**src/rtl/union_lane_splitter_pkg.sv**
```systemverilog
// Shared types and helpers for the union lane splitter.
package union_lane_pkg;

  typedef enum logic [1:0] {IDLE, PAR, SER} ul_state_t;

  localparam int unsigned DONE_W = 16;

  // Width of a lane index; never narrower than one bit.
  function automatic int unsigned lane_idx_w(input int unsigned lanes);
    int unsigned w;
    w = $clog2(lanes);
    return (w < 1) ? 1 : w;
  endfunction

endpackage

```
**src/rtl/union_lane_splitter_if.sv**
```systemverilog
// Input/output stream bundle for the union lane splitter.
interface union_lane_splitter_if
  import union_lane_pkg::*;
#(
  parameter int unsigned LANE_W = 8,
  parameter int unsigned LANES  = 2
) ();

  localparam int unsigned IN_W  = LANES * LANE_W;
  localparam int unsigned IDX_W = lane_idx_w(LANES);

  logic              in_valid;
  logic              in_ready;
  logic [IN_W-1:0]   in_flat;
  logic              in_serial;
  logic              out_valid;
  logic              out_ready;
  logic [IN_W-1:0]   out_flat;
  logic [IDX_W-1:0]  out_lane;
  logic              out_last;
  logic [DONE_W-1:0] words_done;

  // Stimulus source / downstream sink side.
  modport master (
    output in_valid, in_flat, in_serial, out_ready,
    input  in_ready, out_valid, out_flat, out_lane, out_last, words_done
  );

  // Splitter side.
  modport slave (
    input  in_valid, in_flat, in_serial, out_ready,
    output in_ready, out_valid, out_flat, out_lane, out_last, words_done
  );

endinterface

```
**src/rtl/union_lane_splitter_fifo.sv**
```systemverilog
// Synchronous FIFO holding {serial_mode, word} entries.
module union_lane_fifo #(
  parameter int unsigned DEPTH = 2,
  parameter int unsigned W     = 17
) (
  input  logic         clk,
  input  logic         rst_n,
  input  logic         push_i,
  input  logic [W-1:0] data_i,
  input  logic         pop_i,
  output logic [W-1:0] data_o,
  output logic         full_o,
  output logic         empty_o
);

  localparam int unsigned PTR_W = $clog2(DEPTH);

  logic [W-1:0]   mem_q [DEPTH];
  logic [PTR_W:0] wr_q, wr_d;
  logic [PTR_W:0] rd_q, rd_d;

  assign empty_o = (wr_q == rd_q);
  assign full_o  = (wr_q[PTR_W] != rd_q[PTR_W]) &&
                   (wr_q[PTR_W-1:0] == rd_q[PTR_W-1:0]);
  assign data_o  = mem_q[rd_q[PTR_W-1:0]];

  // Pointer advance; the extra MSB separates full from empty.
  always_comb begin
    wr_d = wr_q;
    rd_d = rd_q;
    if (push_i && !full_o) wr_d = wr_q + (PTR_W+1)'(1);
    if (pop_i && !empty_o) rd_d = rd_q + (PTR_W+1)'(1);
  end

  // Pointer registers.
  always_ff @(posedge clk or negedge rst_n) begin
    if (!rst_n) begin
      wr_q <= '0;
      rd_q <= '0;
    end else begin
      wr_q <= wr_d;
      rd_q <= rd_d;
    end
  end

  // Storage array; contents are don't-care until written.
  always_ff @(posedge clk) begin
    if (push_i && !full_o) mem_q[wr_q[PTR_W-1:0]] <= data_i;
  end

endmodule

```
**src/rtl/union_lane_splitter.sv**
```systemverilog
// Splits queued words into lanes and emits them reordered-parallel or one lane per beat.
module union_lane_splitter
  import union_lane_pkg::*;
#(
  parameter int unsigned LANE_W = 8,
  parameter int unsigned LANES  = 2,
  parameter int unsigned DEPTH  = 2
) (
  input logic                 clk,
  input logic                 rst_n,
  union_lane_splitter_if.slave bus
);

  localparam int unsigned       IN_W     = LANES * LANE_W;
  localparam int unsigned       FIFO_W   = IN_W + 1;
  localparam int unsigned       IDX_W    = lane_idx_w(LANES);
  localparam logic [IDX_W-1:0]  LAST_IDX = IDX_W'(LANES - 1);
  localparam logic [DONE_W-1:0] DONE_MAX = '1;

  logic              fifo_full, fifo_empty;
  logic              push_c, pop_c;
  logic [FIFO_W-1:0] fifo_dout;
  logic              head_serial_c;
  logic [IN_W-1:0]   head_word_c, head_par_c, head_ser0_c, ser_next_c;
  logic [IDX_W-1:0]  lane_nxt_c;

  ul_state_t         state_q;
  logic              out_valid_q, out_last_q;
  logic [IN_W-1:0]   out_flat_q, word_q;
  logic [IDX_W-1:0]  out_lane_q;
  logic [DONE_W-1:0] words_done_q;

  assign push_c                      = bus.in_valid && !fifo_full;
  assign bus.in_ready                = !fifo_full;
  assign {head_serial_c, head_word_c} = fifo_dout;
  assign lane_nxt_c                  = out_lane_q + IDX_W'(1);

  union_lane_fifo #(.DEPTH(DEPTH), .W(FIFO_W)) u_fifo (
    .clk     (clk),
    .rst_n   (rst_n),
    .push_i  (push_c),
    .data_i  ({bus.in_serial, bus.in_flat}),
    .pop_i   (pop_c),
    .data_o  (fifo_dout),
    .full_o  (fifo_full),
    .empty_o (fifo_empty)
  );

  // Pop whenever the output register is free or its final beat is being taken.
  always_comb begin
    pop_c = 1'b0;
    unique case (state_q)
      IDLE:    pop_c = !fifo_empty;
      PAR:     pop_c = bus.out_ready && !fifo_empty;
      SER:     pop_c = bus.out_ready && (out_lane_q == LAST_IDX) && !fifo_empty;
      default: pop_c = 1'b0;
    endcase
  end

  // Beat formatting: reversed lane order for parallel, zero-extended lane for serial.
  always_comb begin
    head_par_c  = '0;
    head_ser0_c = '0;
    ser_next_c  = '0;
    head_ser0_c[LANE_W-1:0] = head_word_c[LANE_W-1:0];
    for (int unsigned k = 0; k < LANES; k++) begin
      head_par_c[(LANES-1-k)*LANE_W +: LANE_W] = head_word_c[k*LANE_W +: LANE_W];
      if (lane_nxt_c == IDX_W'(k)) ser_next_c[LANE_W-1:0] = word_q[k*LANE_W +: LANE_W];
    end
  end

  // Control FSM and output register; a pop always reloads without a bubble.
  always_ff @(posedge clk or negedge rst_n) begin
    if (!rst_n) begin
      state_q     <= IDLE;
      out_valid_q <= 1'b0;
      out_flat_q  <= '0;
      out_lane_q  <= '0;
      out_last_q  <= 1'b0;
      word_q      <= '0;
    end else if (pop_c) begin
      word_q      <= head_word_c;
      out_valid_q <= 1'b1;
      out_lane_q  <= '0;
      if (head_serial_c) begin
        state_q    <= SER;
        out_flat_q <= head_ser0_c;
        out_last_q <= 1'b0;
      end else begin
        state_q    <= PAR;
        out_flat_q <= head_par_c;
        out_last_q <= 1'b1;
      end
    end else begin
      unique case (state_q)
        IDLE: ;
        PAR: begin
          if (bus.out_ready) begin
            state_q     <= IDLE;
            out_valid_q <= 1'b0;
          end
        end
        SER: begin
          if (bus.out_ready) begin
            if (out_lane_q == LAST_IDX) begin
              state_q     <= IDLE;
              out_valid_q <= 1'b0;
            end else begin
              out_lane_q <= lane_nxt_c;
              out_flat_q <= ser_next_c;
              out_last_q <= (lane_nxt_c == LAST_IDX);
            end
          end
        end
        default: begin
          state_q     <= IDLE;
          out_valid_q <= 1'b0;
        end
      endcase
    end
  end

  // Completed-word counter, saturating.
  always_ff @(posedge clk or negedge rst_n) begin
    if (!rst_n) begin
      words_done_q <= '0;
    end else if (out_valid_q && bus.out_ready && out_last_q && (words_done_q != DONE_MAX)) begin
      words_done_q <= words_done_q + DONE_W'(1);
    end
  end

  assign bus.out_valid  = out_valid_q;
  assign bus.out_flat   = out_flat_q;
  assign bus.out_lane   = out_lane_q;
  assign bus.out_last   = out_last_q;
  assign bus.words_done = words_done_q;

endmodule

```
**src/flat_wrapper.sv**
```systemverilog
// flat-port wrapper written by rule: the top's interface ports become plain ports
module union_lane_splitter_flat import union_lane_pkg::*;
#(
  parameter int unsigned LANE_W = 8,
  parameter int unsigned LANES  = 2,
  parameter int unsigned DEPTH  = 2
)
  (clk, rst_n, bus_in_valid, bus_in_flat, bus_in_serial, bus_out_ready, bus_in_ready, bus_out_valid, bus_out_flat, bus_out_lane, bus_out_last, bus_words_done);
  union_lane_splitter_if #(.LANE_W(LANE_W), .LANES(LANES)) bus_i ();
  input logic clk;
  input logic rst_n;
  input wire logic [$bits(bus_i.in_valid)-1:0] bus_in_valid;
  input wire logic [$bits(bus_i.in_flat)-1:0] bus_in_flat;
  input wire logic [$bits(bus_i.in_serial)-1:0] bus_in_serial;
  input wire logic [$bits(bus_i.out_ready)-1:0] bus_out_ready;
  output wire logic [$bits(bus_i.in_ready)-1:0] bus_in_ready;
  output wire logic [$bits(bus_i.out_valid)-1:0] bus_out_valid;
  output wire logic [$bits(bus_i.out_flat)-1:0] bus_out_flat;
  output wire logic [$bits(bus_i.out_lane)-1:0] bus_out_lane;
  output wire logic [$bits(bus_i.out_last)-1:0] bus_out_last;
  output wire logic [$bits(bus_i.words_done)-1:0] bus_words_done;
  assign bus_i.in_valid = bus_in_valid;
  assign bus_i.in_flat = bus_in_flat;
  assign bus_i.in_serial = bus_in_serial;
  assign bus_i.out_ready = bus_out_ready;
  assign bus_in_ready = bus_i.in_ready;
  assign bus_out_valid = bus_i.out_valid;
  assign bus_out_flat = bus_i.out_flat;
  assign bus_out_lane = bus_i.out_lane;
  assign bus_out_last = bus_i.out_last;
  assign bus_words_done = bus_i.words_done;
  union_lane_splitter #(.LANE_W(LANE_W), .LANES(LANES), .DEPTH(DEPTH)) u_core (.clk(clk), .rst_n(rst_n), .bus(bus_i));
endmodule
```
**config.mk**
```make
export PLATFORM = ihp-sg13g2
export DESIGN_NAME = union_lane_splitter_flat
export DESIGN_NICKNAME = d
export VERILOG_FILES = /design/src/rtl/union_lane_splitter_pkg.sv /design/src/rtl/union_lane_splitter_if.sv /design/src/rtl/union_lane_splitter_fifo.sv /design/src/rtl/union_lane_splitter.sv /design/src/flat_wrapper.sv
export SDC_FILE = /design/constraint.sdc
export NUM_CORES = 1
export LEC_CHECK = 0
export BUFFER_PORTS_ARGS = -buffer_cell sg13g2_buf_2
export CORE_ASPECT_RATIO = 1.5
export CORE_MARGIN = 20
export CORE_UTILIZATION = 50
export CTS_BUF_LIST = sg13g2_buf_4
export DETAILED_ROUTE_END_ITERATION = 12
export GPL_TIMING_DRIVEN = 0
export PLACE_DENSITY = 0.73
export SLEW_MARGIN = 20
export SYNTH_ARGS = -nofsm -noshare
export SYNTH_HDL_FRONTEND = slang
export SYNTH_SLANG_ARGS = --single-unit
```
**constraint.sdc**
```tcl
create_clock -name clk -period 2.05 [get_ports clk]
set_input_delay 0 -clock clk [delete_from_list [all_inputs] [get_ports clk]]
set_output_delay 0 -clock clk [all_outputs]
set_load 0.03 [all_outputs]
```
Word-level counts from Yosys, hierarchy flattened

Memory sizes are Yosys's and may differ from the RTL's.
Cells that the tools add are included.

Register bits after elaboration: 57
RAM bits: 34
Input bits: 21
Output and inout port bits: 36
Word-level logic and storage cells: 72
Memories kept: 1

Memory list:

| name                | depth | width | read ports | clocked after memory_dff | write ports | line                           | RTL |
|---|---|---|---|---|---|---|---|
| u_core.u_fifo.mem_q | 2     | 17    | 1          | 0                        | 1           | union_lane_splitter_fifo.sv:18 | `logic [W-1:0] mem_q [DEPTH];` |

Add/subtract/negate cells: 4
Equal/unequal tests: 11
Multiplexer cells: 29
Reductions and logical operators: 18

Operator list:

| kind                  | count |
|---|---|
| $mux 16               | 5 |
| $add 16x1->16 const B | 1 |
| $ne 16x16->1 const B  | 1 |
| $mux 1                | 15 |
| $logic_and 1x1->1     | 10 |
| $mux 2                | 5 |
| $mux 8                | 1 |
| $ne 3x3->1 const B    | 2 |
| $pmux 1 s3            | 2 |
| $pmux 2 s3            | 1 |
| $add 2x1->2 const B   | 2 |
| $ne 2x2->1 const B    | 2 |
| $reduce_and 4->1      | 1 |
| $reduce_bool 2->1     | 2 |
| $ne 3x2->1 const B    | 1 |
| $reduce_and 3->1      | 1 |
| $eq 2x1->1 const B    | 1 |
| $eq 2x2->1            | 1 |
| $eq 2x2->1 const B    | 1 |
| $logic_not 1->1       | 2 |
| $logic_not 2->1       | 1 |
| $reduce_and 2->1      | 1 |
| $add 1x1->1 const B   | 1 |
| $eq 1x1->1            | 1 |
| $ne 1x1->1            | 1 |

Depth between registers and ports, before layout

Gate-level depths: netlist of run 1.

Depth after elaboration: 7
Depth in mapped cells: 9
Depth with buffers taken out: 5

Modules after synthesis

From an unflattened synthesis of run 1, not the netlist that was laid out.

Cell total of the unflattened synthesis: 341
Area total of the unflattened synthesis: 7580.4 sq um

By module, submodules not included:

| module              | times used | cells each | area an instance (sq um) | seq. area each (sq um) |
|---|---|---|---|---|
| union_lane_splitter | 1          | 221        | 4432.4                   | 2498.4 |
| union_lane_fifo     | 1          | 120        | 3148.0                   | 1861.6 |

Least setup slack after synthesis of run 1

OpenSTA, ideal clock, no wires.

Kind: register -> register
Start point: register u_core.words_done_q[0] (netlist: u_core.bus.words_done[0])
End point: register u_core.words_done_q[9] (netlist: u_core.bus.words_done[9])
Library setup time: 0.127 ns
Arrival: 1.107 ns
Required time: 1.923 ns
Path slack: 0.817 ns
Stages on the path, launching flop included: 7
Path buffers: 1
Period minus slack after synthesis: 1.233 ns
Cell sequence: dfrbpq_1 -> nand4_1 -> nor3_2 -> and2_1 -> buf_8 -> nand4_1 -> xnor2_1

Word-level cells in the longest chain between the ends: 2
Elaborated cells on any way between the ends: 3
Those cells by class: add/sub (1); eq/ne (1); reduce/logical (1)

RTL lines:

| element                                               | line                       | RTL |
|---|---|---|
| start, declared                                       | union_lane_splitter.sv:31  | `logic [DONE_W-1:0] words_done_q;` |
| start signal, assigned                                | union_lane_splitter.sv:128 | `words_done_q <= words_done_q + DONE_W'(1);` |
| branches (longest 2 deep; another with $add 16x1->16) | -                          |  |

Parallel ways; which one is timed is not known.
A chain may end at the register's enable or synchronous reset.

Worst setup path after layout of run 1

Start point: register u_core.u_fifo.rd_q[0]
End point: register u_core.word_q[7]

Word-level cells in the longest chain between the ends: 4
Elaborated cells on any way between the ends: 6
Those cells by class: eq/ne (1); mux (1); reduce/logical (3); memory (1)

RTL lines:

| element                                     | line                                                                            | RTL |
|---|---|---|
| start, declared                             | union_lane_splitter_fifo.sv:20                                                  | `logic [PTR_W:0] rd_q, rd_d;` |
| start signal, assigned                      | union_lane_splitter_fifo.sv:42                                                  | `rd_q <= rd_d;` |
| $eq 2x2->1                                  | union_lane_splitter_fifo.sv:22                                                  | `assign empty_o = (wr_q == rd_q);` |
| $logic_not 1->1                             | union_lane_splitter.sv:53, union_lane_splitter.sv:54, union_lane_splitter.sv:55 |  |
| $logic_and 1x1->1, on equally long branches | union_lane_splitter.sv:55, union_lane_splitter.sv:54                            |  |
| $pmux 1 s3                                  | union_lane_splitter.sv:52                                                       | `unique case (state_q)` |
| end signal, assigned                        | union_lane_splitter.sv:82                                                       | `word_q <= head_word_c;` |
| end, declared                               | union_lane_splitter.sv:29                                                       | `logic [IN_W-1:0] out_flat_q, word_q;` |

Several ways; a longest one is shown, not always the timed one.

==> reports/qor.csv, run 1 <==
metric,value,unit
outcome,"finished, violations left",
violations,max-fanout violations,
yosys_warnings,1,
powerDensity,792,mW/mm²
dominantRegCellSynth,dfrbpq_1,
leakage,0.385,µW
tns,0,ns
numCtsBuffers,17,
cts_tree,built,
insertion_delay,0.30,ns
drt_iter0_drc,204,
grt_max_degree,17,
core,0.0142,mm²
ys_types,30,
min_period,1.84,ns
wl_per_cell,26.0,µm
slew_violations,0,
cts.sinks,84,
finalPower,7080,µW
wl,14.0,mm
fp.dieArea,0.0263,mm²
final_cells,539,
cts_root_buffer,buf_4,
syn_avg_cell_area,19.7,µm²
ir_drop,12500,µV
r2r_slack,0.21,ns
grt_pass1_vias,3143,
synthCells,375,
clockBufferDepth,2,
cp_data_arrival_time,2.00,ns
seq_area_frac_synth,0.558,
finalSetupViolations,0,
worstSetupStartpointType,flip-flop,
cap_viol_max_count,0,
via_count,3090,
finalCritPeriodShare,0.897,
start_util,0.519,
drc_errors,0,
end_kind,flip-flop,
gp_congestion,0.499,
path_class,flip-flop to flip-flop,
tightest_slew,0.333,ns
drtPass1Iterations,4,
drv_fanout,1,
cp.required,2.21,ns
viasPerCell,5.73,
io_pins,57,
hold_viol,0,
place_hpwl,11.0,mm
r2r-start,u_core.u_fifo.rd_q[0],
io_buffers,56,
rsz0062_at_grt,false,
drive_above_1_share,0.176,
r2r_end,u_core.word_q[7],
nWellTaps,0,
cts_max_level,4,
fp.dieW,139,µm
min_path_type,primary input to asynchronous set/reset pin,
dpl.cell_count,491,
grt.total_usage,0.0756,
diodes,0,
clk_pin_slew,0.05,ns
synth_area,0.00737,mm²
crit_fanout,8,
postCtsSetupBuffers,0,
syn2layout_area_growth,21.3,%
ff2ff_path_depth,12,
fin_worst_skew,0.00476,ns
relSlewSlack,0.867,
ys_ff_latch,84,
final_nets,550,
die_y,189,µm
antenna_found_initial,0,
rows,38,
fmax,0.544,GHz
antenna_left,0,
grt_pass1_wl,21.6,mm
grt_overflow,0,
## state kept, by name, summed over array words and instances (netlist names)
name,cells
u_core.u_fifo.mem_q,34
u_core.state_q,2
u_core.bus.words_done,16
u_core.bus.out_last,1
u_core.bus.out_lane,1
u_core.u_fifo.rd_q,2
u_core.bus.out_valid,1
u_core.word_q,9
u_core.bus.out_flat,16
u_core.u_fifo.wr_q,2
## Yosys cell counts, types with 4 or more instances
library cell / count / area [µm²]
and2_1: 20 / 181
buf_8: 6 / 142
o21ai_1: 33 / 299
buf_4: 5 / 72.6
xnor2_1: 12 / 174
dfrbpq_1: 84 / 4120
buf_2: 4 / 36.3
nand2b_1: 12 / 109
nor2_1: 17 / 123
mux2_1: 55 / 998
a21oi_1: 36 / 327
nand2_1: 30 / 218
inv_1: 10 / 54.4
nor2b_1: 8 / 72.6
nand3_1: 9 / 81.6
buf_1: 7 / 50.8
nand4_1: 7 / 76.2
## how the worst max path moves through the flow
stage | depth (start not counted) | slack [ns] | from | end
detailed placement | 10 | 0.14 | u_core.u_fifo.rd_q[0] | u_core.u_fifo.mem_q[1][10]
global placement | 5 | 0.80 | u_core.bus.words_done[8] | u_core.bus.words_done[2]
finish | 12 | 0.21 | u_core.u_fifo.rd_q[0] | u_core.word_q[7]
CTS | 10 | 0.11 | u_core.u_fifo.rd_q[0] | u_core.u_fifo.mem_q[1][10]
global route | 12 | 0.04 | u_core.u_fifo.rd_q[0] | u_core.word_q[8]
floorplan | 6 | 0.82 | u_core.bus.words_done[0] | u_core.bus.words_done[9]
## cell usage in the layout (no fill, tap or decap), types with 20 or more instances in the layout
cell type and count:
buf_4 22, tiehi 34, o21ai_1 33, a21oi_1 36, mux2_1 55, buf_2 61, dfrbpq_1 84, inv_1 22
and2_1 20, nand2_1 30, buf_1 33
## worst max-delay path, stage by stage, from the launching register on
cell and delay, ns:
dfrbpq_1 0.20, buf_8 0.07, buf_1 0.17, xnor2_1 0.19, nand2_2 0.12, o21ai_1 0.07
buf_4 0.15, buf_8 0.09, buf_1 0.20, buf_8 0.13, buf_1 0.18, nand2_1 0.09
o21ai_1 0.04
## metrics by stage
step | hold WS, ns | worst slack, ns | instance area (µm²) | util
CTS | 0.0168 | 0.113 | 8940 | 0.629
global route | 0.0108 | 0.0362 | 8940 | 0.629
detailed placement | 0.198 | 0.135 | 8320 | 0.585
floorplan | 0.0811 | 0.817 | 7610 | -
global placement | 0.190 | 0.799 | 8120 | 0.572
finish | 0.0410 | 0.211 | 8940 | 0.629
## cell families after synthesis
family,count (synthesis),share of synthesized area
AND/OR/NAND/NOR,117,0.140
flip-flops,84,0.558
AO/OA/AOI/OAI,71,0.0881
multiplexers,55,0.135
buffers and inverters,32,0.0482
XOR/XNOR,15,0.0295
other,1,0.000984
## cell type report
cell class,instances,area [µm²]
Fill cell,721,5260
Sequential cell,84,4120
Multi-Input combinational cell,258,2890
Timing Repair Buffer,102,1020
Buffer,22,301
Tie cell,34,247
Clock buffer,17,247
Clock inverter,12,65.3
Inverter,10,54.4
## report_power, final
group,internal (µW),switching [µW]
sequential,3230,340
clock,320,374
combinational,1440,1370
## per-layer routing
| layer | wire length [µm] | up-vias | GRT usage |
|---|---|---|---|
| Metal1 | - | 1640 | - |
| Metal3 | 5250 | 58 | 0.0990 |
| Metal5 | 0 | - | 0 |
| Metal4 | 466 | 0 | 0 |
| Metal2 | 8320 | 1392 | 0.218 |
## what timing repair did
item	CTS	global route
hold buffers	19	0
resized for setup	0	1
setup endpoints to repair	0	6
hold endpoints to repair	38	0
No activity file was read; power rests on OpenSTA's default activity.
==> run 2, diff against run 1 <==
- CORE_MARGIN: 20 -> 25
==> run 2 against run 1 <==
  * The run still ends with max-fanout violations unresolved
  * Count of clock-buffer cells in the layout unchanged
  * Via count about the same
  * Critical path depth unchanged
  * Register-to-register slack got worse by 0.03 ns
  * Hold slack got worse by 0.022 ns
  * Non-clock buffer count decreased by 1
  * Combinational power about the same
  * Sequential cell count unchanged
  * Global-route usage decreased by 0.65 points
  * Cell count decreased by 0.19%
  * Largest cell class unchanged
==> reports/qor.csv, run 2 (synthesized netlist as in run 1, its figures left out) <==
metric,value,unit,change
fin_worst_skew,0.00678,ns,was 0.00476 ns
clockBufferDepth,2,,unchanged
final_nets,549,,was 550
cp_data_arrival_time,2.03,ns,was 2.00 ns
cp.required,2.22,ns,was 2.21 ns
hold_viol,0,,unchanged
r2r_end,u_core.word_q[8],,was u_core.word_q[7]
fp.dieArea,0.0296,mm²,was 0.0263 mm²
ir_drop,5300,µV,was 12500 µV
drive_above_1_share,0.177,,was 0.176
fp.dieW,149,µm,was 139 µm
via_count,3092,,was 3090
crit_fanout,8,,unchanged
finalSetupViolations,0,,unchanged
place_area,0.00831,mm²,was 0.00832 mm²
grt_pass1_wl,22.2,mm,was 21.6 mm
numCtsBuffers,17,,unchanged
cts_max_level,4,,unchanged
fin_area,0.00893,mm²,was 0.00894 mm²
pwr-share-seq,0.504,,was 0.505
core,0.0141,mm²,was 0.0142 mm²
combPwrFrac,0.398,,was 0.397
rows,38,,unchanged
fill_cells,712,,was 721
tightest_slew,0.318,ns,was 0.333 ns
drc_errors,0,,unchanged
insertion_delay,0.30,ns,about the same
finalCritPeriodShare,0.910,,was 0.897
relSlewSlack,0.873,,was 0.867
p_int,4990,µW,about the same
leakage,0.383,µW,was 0.385 µW
worstSetupStartpointType,flip-flop,,unchanged
drv_fanout,1,,unchanged
cts_tree,built,,unchanged
min_period,1.87,ns,was 1.84 ns
clk_pin_slew,0.05,ns,about the same
finalPower,7090,µW,was 7080 µW
p_sw_frac,0.296,,was 0.295
fmax,0.536,GHz,was 0.544 GHz
io_buffers,56,,unchanged
wl_per_cell,26.4,µm,was 26.0 µm
grt_max_degree,17,,unchanged
nWellTaps,0,,unchanged
slew_violations,0,,unchanged
fin_ws,0.184,ns,was 0.211 ns
largest_reg_flops,34,,unchanged
die_y,199,µm,was 189 µm
ff2ff_path_depth,12,,unchanged
cap_viol_max_count,0,,unchanged
antenna_left,0,,unchanged
gp_congestion,0.534,,was 0.499
drtPass1Iterations,4,,unchanged
cts.sinks,84,,unchanged
mostFrequentLayoutCells,"dfrbpq_1, buf_2, mux2_1, a21oi_1, tiehi",,unchanged
syn2layout_area_growth,21.2,%,was 21.3%
r2r_slack,0.18,ns,was 0.21 ns
viasPerCell,5.75,,was 5.73
grt_overflow,0,,unchanged
end_kind,flip-flop,,unchanged
whs,0.0190,ns,was 0.0410 ns
grt.total_usage,0.0691,,was 0.0756
cts_root_buffer,buf_4,,unchanged
rsz0062_at_grt,false,,unchanged
postCtsSetupBuffers,0,,unchanged
violations,max-fanout violations,,unchanged
tns,0,ns,unchanged
io_pins,57,,unchanged
grt_pass1_vias,3154,,was 3143
antenna_found_initial,0,,unchanged
switchingPower,2100,µW,was 2090 µW
outcome,"finished, violations left",,unchanged
min_path_type,primary input to asynchronous set/reset pin,,unchanged
layout_commonest_cell,dfrbpq_1,,unchanged
place_hpwl,11.2,mm,was 11.0 mm
drt_iter0_drc,245,,was 204
path_class,flip-flop to flip-flop,,unchanged
wl,14.2,mm,was 14.0 mm
diodes,0,,unchanged
preCtsSetupSlack,0.132,ns,was 0.135 ns
powerDensity,794,mW/mm²,was 792 mW/mm²
r2r-start,u_core.u_fifo.rd_q[0],,unchanged
clock_power_share,0.098,,about the same
start_util,0.522,,was 0.519
run 2: changes by cell type in the layout (fill, tap and decap cells not counted), sizes merged:
cell,previous run,this run
buf,122,121
run 2: how the worst max path moves through the flow:
stage,from,end,slack [ns],cells after the start
CTS,u_core.u_fifo.rd_q[0],u_core.u_fifo.mem_q[1][15],0.11,10
floorplan,u_core.bus.words_done[0],u_core.bus.words_done[9],0.82,6
detailed placement,u_core.u_fifo.rd_q[0],u_core.u_fifo.mem_q[1][15],0.13,10
global route,u_core.u_fifo.rd_q[0],u_core.word_q[8],0.02,12
finish,u_core.u_fifo.rd_q[0],u_core.word_q[8],0.18,12
global placement,u_core.bus.words_done[8],u_core.bus.words_done[2],0.81,5
run 2: critical path: stages (launching register included):
cell and delay [ns]:
dfrbpq_1 0.20, buf_8 0.08, buf_1 0.18, xnor2_1 0.18, nand2_2 0.12, o21ai_1 0.07, buf_4 0.16, buf_8 0.09
buf_1 0.20, buf_8 0.13, buf_1 0.18, nand2_1 0.09, o21ai_1 0.05
run 2: repair_timing:
item	4_1_cts	5_1_grt
hold endpoints to repair	37	0
resized for setup	0	1
hold buffers	19	0
setup endpoints to repair	0	7
run 2: power by group through the flow:
| stage | sequential (µW) | clock [µW] | combinational [µW] |
|---|---|---|---|
| floorplan | 3670 | 0 | 1920 |
| global placement | 3590 | 0 | 2620 |
| detailed placement | 3620 | 0 | 2790 |
| CTS | 3590 | 716 | 2820 |
| global route | 3640 | 785 | 3070 |
| finish | 3580 | 694 | 2820 |
run 2: per-stage QoR:
| stage | cells | util |
|---|---|---|
| after floorplan | 408 | - |
| after global placement | 464 | 0.574 |
| after detailed placement | 490 | 0.588 |
| after CTS | 538 | 0.632 |
| after global routing | 538 | 0.632 |
| final | 538 | 0.632 |
run 2: final cells by class:
type	count	area, µm²	area share
Tie cell	34	247	0.0276
Sequential cell	84	4120	0.461
Buffer	22	301	0.0337
Clock inverter	12	65.3	0.00731
Multi-Input combinational cell	258	2890	0.324
Inverter	10	54.4	0.00609
Timing Repair Buffer	101	1010	0.113
Clock buffer	17	247	0.0276
run 2: layer usage:
layer	routed length, µm	share of wire	GRT usage	vias to the layer above
Metal1	-	-	-	1632
Metal2	8120	0.57	0.192	1377
Metal3	5510	0.39	0.0927	83
Metal4	570	0.040	0.00356	0
Metal5	0	0	0	-
==> run 3, diff against run 2 <==
- SKIP_CTS_REPAIR_TIMING: unset -> 1
- SYNTH_HIERARCHICAL: unset -> 1
==> run 3 against run 2 <==
  * The flow still finishes with violations (max-fanout violations)
  * Highest routed layer unchanged
  * Largest power group unchanged
  * Critical endpoint is now u_core/u_fifo/rd_q[0]
  * Hold slack better by 0.17 ns
  * Clock skew is 0.0012 ns lower
  * Design area is 2.2% higher
==> reports/qor.csv, run 3 <==
metric,value,unit,change
cp_data_arrival_time,2.04,ns,was 2.03 ns
drtPass1Iterations,5,,was 4
clk_pin_slew,0.05,ns,about the same
numCtsBuffers,17,,unchanged
synth_area,0.00758,mm²,was 0.00737 mm²
leakage,0.411,µW,was 0.383 µW
start_util,0.515,,was 0.522
crit_fanout,8,,unchanged
insertion_delay,0.29,ns,was 0.30 ns
syn_avg_cell_area,22.2,µm²,was 19.7 µm²
clock_power_share,0.091,,was 0.098
yosys_warnings,5,,was 1
pwr-share-seq,0.498,,was 0.504
synthCells,341,,was 375
ys_types,28,,was 30
core,0.0147,mm²,was 0.0141 mm²
cts.sinks,89,,was 84
die_y,201,µm,was 199 µm
grt_overflow,0,,unchanged
rsz0062_at_grt,false,,unchanged
drt-metal2-wl,7.78,mm,was 8.12 mm
yosysMostFrequentCell,dfrbpq_1,,unchanged
ir_drop,10800,µV,was 5300 µV
r2r_end,u_core/u_fifo/rd_q[0],,was u_core.word_q[8]
nWellTaps,0,,unchanged
path_class,flip-flop to flip-flop,,unchanged
final_util,0.620,,was 0.632
end_kind,flip-flop,,unchanged
fp.dieW,151,µm,was 149 µm
r2r_slack,0.19,ns,was 0.18 ns
mostFrequentLayoutCells,"dfrbpq_1, mux2_1, buf_2, tiehi, inv_1",,"was dfrbpq_1, buf_2, mux2_1, a21oi_1, tiehi"
largest_reg_flops,34,,unchanged
outcome,"finished, violations left",,unchanged
cts_tree,built,,unchanged
drv_fanout,1,,unchanged
worstSetupStartpointType,flip-flop,,unchanged
p_sw_frac,0.275,,was 0.296
antenna_left,0,,unchanged
combPwrFrac,0.411,,was 0.398
layout_commonest_cell,dfrbpq_1,,unchanged
wl,13.5,mm,was 14.2 mm
finalSetupViolations,0,,unchanged
drive_above_1_share,0.203,,was 0.177
synth_area_leader_cell,dfrbpq_1,,unchanged
seq_area_frac_synth,0.575,,was 0.558
io_pins,57,,unchanged
slew_violations,0,,unchanged
gp_congestion,0.489,,was 0.534
whs,0.192,ns,was 0.0190 ns
cts_max_level,4,,unchanged
grt_pass1_vias,2957,,was 3154
clockBufferDepth,2,,unchanged
grt.total_usage,0.0633,,was 0.0691
tightest_slew,0.378,ns,was 0.318 ns
drc_errors,0,,unchanged
syn2layout_area_growth,20.4,%,was 21.2%
relSlewSlack,0.849,,was 0.873
rows,39,,was 38
grt_max_degree,17,,unchanged
powerDensity,825,mW/mm²,was 794 mW/mm²
ff2ff_path_depth,15,,was 12
dominantRegCellSynth,dfrbpq_1,,unchanged
r2r-start,u_core/u_fifo/rd_q[0],,was u_core.u_fifo.rd_q[0]
hold_viol,0,,unchanged
viasPerCell,5.79,,was 5.75
routed-wl-metal3,5.19,mm,was 5.51 mm
metal4_length,521,µm,was 570 µm
min_period,1.86,ns,was 1.87 ns
final_cells,497,,was 538
fin_worst_skew,0.00558,ns,was 0.00678 ns
synth_area_leaders,"dfrbpq_1, mux2_1, mux2_2",,"was dfrbpq_1, mux2_1, a21oi_1"
p_int,5460,µW,was 4990 µW
grt_pass1_wl,20.4,mm,was 22.2 mm
tns,0,ns,unchanged
fmax,0.538,GHz,was 0.536 GHz
min_path_type,primary input to asynchronous set/reset pin,,unchanged
ys_ff_latch,89,,was 84
wl_per_cell,27.2,µm,was 26.4 µm
place_hpwl,10.7,mm,was 11.2 mm
synthTopCellsByCount,"dfrbpq_1, mux2_1, inv_1, nand2_1, o21ai_1",,"was dfrbpq_1, mux2_1, a21oi_1, o21ai_1, nand2_1"
switchingPower,2070,µW,was 2100 µW
finalPower,7530,µW,was 7090 µW
final_nets,513,,was 549
cap_viol_max_count,0,,unchanged
via_count,2876,,was 3092
antenna_found_initial,0,,unchanged
cp.required,2.23,ns,was 2.22 ns
cts_root_buffer,buf_4,,unchanged
diodes,0,,unchanged
fp.dieArea,0.0302,mm²,was 0.0296 mm²
io_buffers,56,,unchanged
drt_iter0_drc,197,,was 245
fill_cells,723,,was 712
finalCritPeriodShare,0.906,,was 0.910
dpl.cell_count,449,,was 490
synth_top_area_frac,0.575,,was 0.558
violations,max-fanout violations,,unchanged
run 3: cell count changes after synthesis, sizes merged, moves of 6 or more:
| cell | before | now |
|---|---|---|
| mux2 | 55 | 95 |
| a21oi | 36 | 9 |
| and2 | 20 | 2 |
| o21ai | 33 | 16 |
| nand2 | 32 | 17 |
| inv | 10 | 20 |
| nor3 | 3 | 12 |
| xnor2 | 12 | 3 |
| a21o | 1 | 9 |
| nand2b | 13 | 5 |
| nor4 | 0 | 6 |
run 3: cell families (layout without fill, tap and decap cells):
family / Yosys count / in the layout / synth area share
muxes: 95 / 95 / 0.229
buffers and inverters: 37 / 160 / 0.0400
xor gates and xnor gates: 9 / 9 / 0.0172
and+or+nand+nor: 71 / 71 / 0.0833
other: 1 / 34 / 0.000957
DFF: 89 / 89 / 0.575
AOI/OAI and AO/OA: 39 / 39 / 0.0541
run 3: power groups by stage:
| stage | Combinational (µW) | Sequential (µW) | Clock, µW |
|---|---|---|---|
| 4_1_cts | 3050 | 3760 | 709 |
| 5_1_grt | 3380 | 3820 | 762 |
| 3_3_place_gp | 2870 | 3750 | 0 |
| 3_5_place_dp | 3040 | 3790 | 0 |
| 6_report | 3100 | 3750 | 687 |
| 2_1_floorplan | 2130 | 3890 | 0 |
run 3: stage by stage:
stage	setup slack (ns)	instance area [µm²]
after floorplan	0.437	7820
after global placement	0.0868	8330
after detailed placement	-0.490	8470
after CTS	-0.510	8750
after global routing	0.0383	9130
final	0.192	9130
run 3: cell type report:
cell class | count | area, µm² | share of cell area
Timing Repair Buffer | 100 | 1020 | 0.111
Sequential cell | 89 | 4360 | 0.478
Clock inverter | 7 | 38.1 | 0.00417
Clock buffer | 17 | 247 | 0.0270
Multi-Input combinational cell | 214 | 2910 | 0.319
Inverter | 20 | 109 | 0.0119
Buffer | 16 | 194 | 0.0213
Tie cell | 34 | 247 | 0.0270
run 3: metal layers:
metal	global-route usage	vias to the layer above	share of wire
Metal5	0	-	0
Metal4	0.00153	0	0.039
Metal3	0.0849	67	0.38
Metal2	0.178	1264	0.58
Metal1	-	1545	-
run 3: worst max path at each step:
stage	from	to	slack [ns]	cells after the start
3_3_place_gp	u_core/u_fifo/rd_q[0]	u_core/u_fifo/rd_q[0]	0.09	13
5_1_grt	u_core/u_fifo/rd_q[0]	u_core/u_fifo/rd_q[0]	0.04	15
4_1_cts	u_core/u_fifo/rd_q[0]	u_core/u_fifo/rd_q[0]	-0.51	16
2_1_floorplan	u_core/u_fifo/rd_q[0]	u_core/u_fifo/rd_q[0]	0.44	13
3_5_place_dp	u_core/u_fifo/rd_q[0]	u_core/u_fifo/rd_q[0]	-0.49	16
6_report	u_core/u_fifo/rd_q[0]	u_core/u_fifo/rd_q[0]	0.19	15
run 3: worst max-delay path, cell delays in order, from the launching register on:
cell	delay [ns]
dfrbpq_2	0.20
buf_2	0.10
buf_4	0.14
xor2_1	0.12
nor2_2	0.15
nor2_1	0.06
a22oi_1	0.09
buf_4	0.14
buf_4	0.10
buf_2	0.13
buf_4	0.13
buf_4	0.12
inv_1	0.08
inv_1	0.04
a21oi_1	0.03
mux2_1	0.12
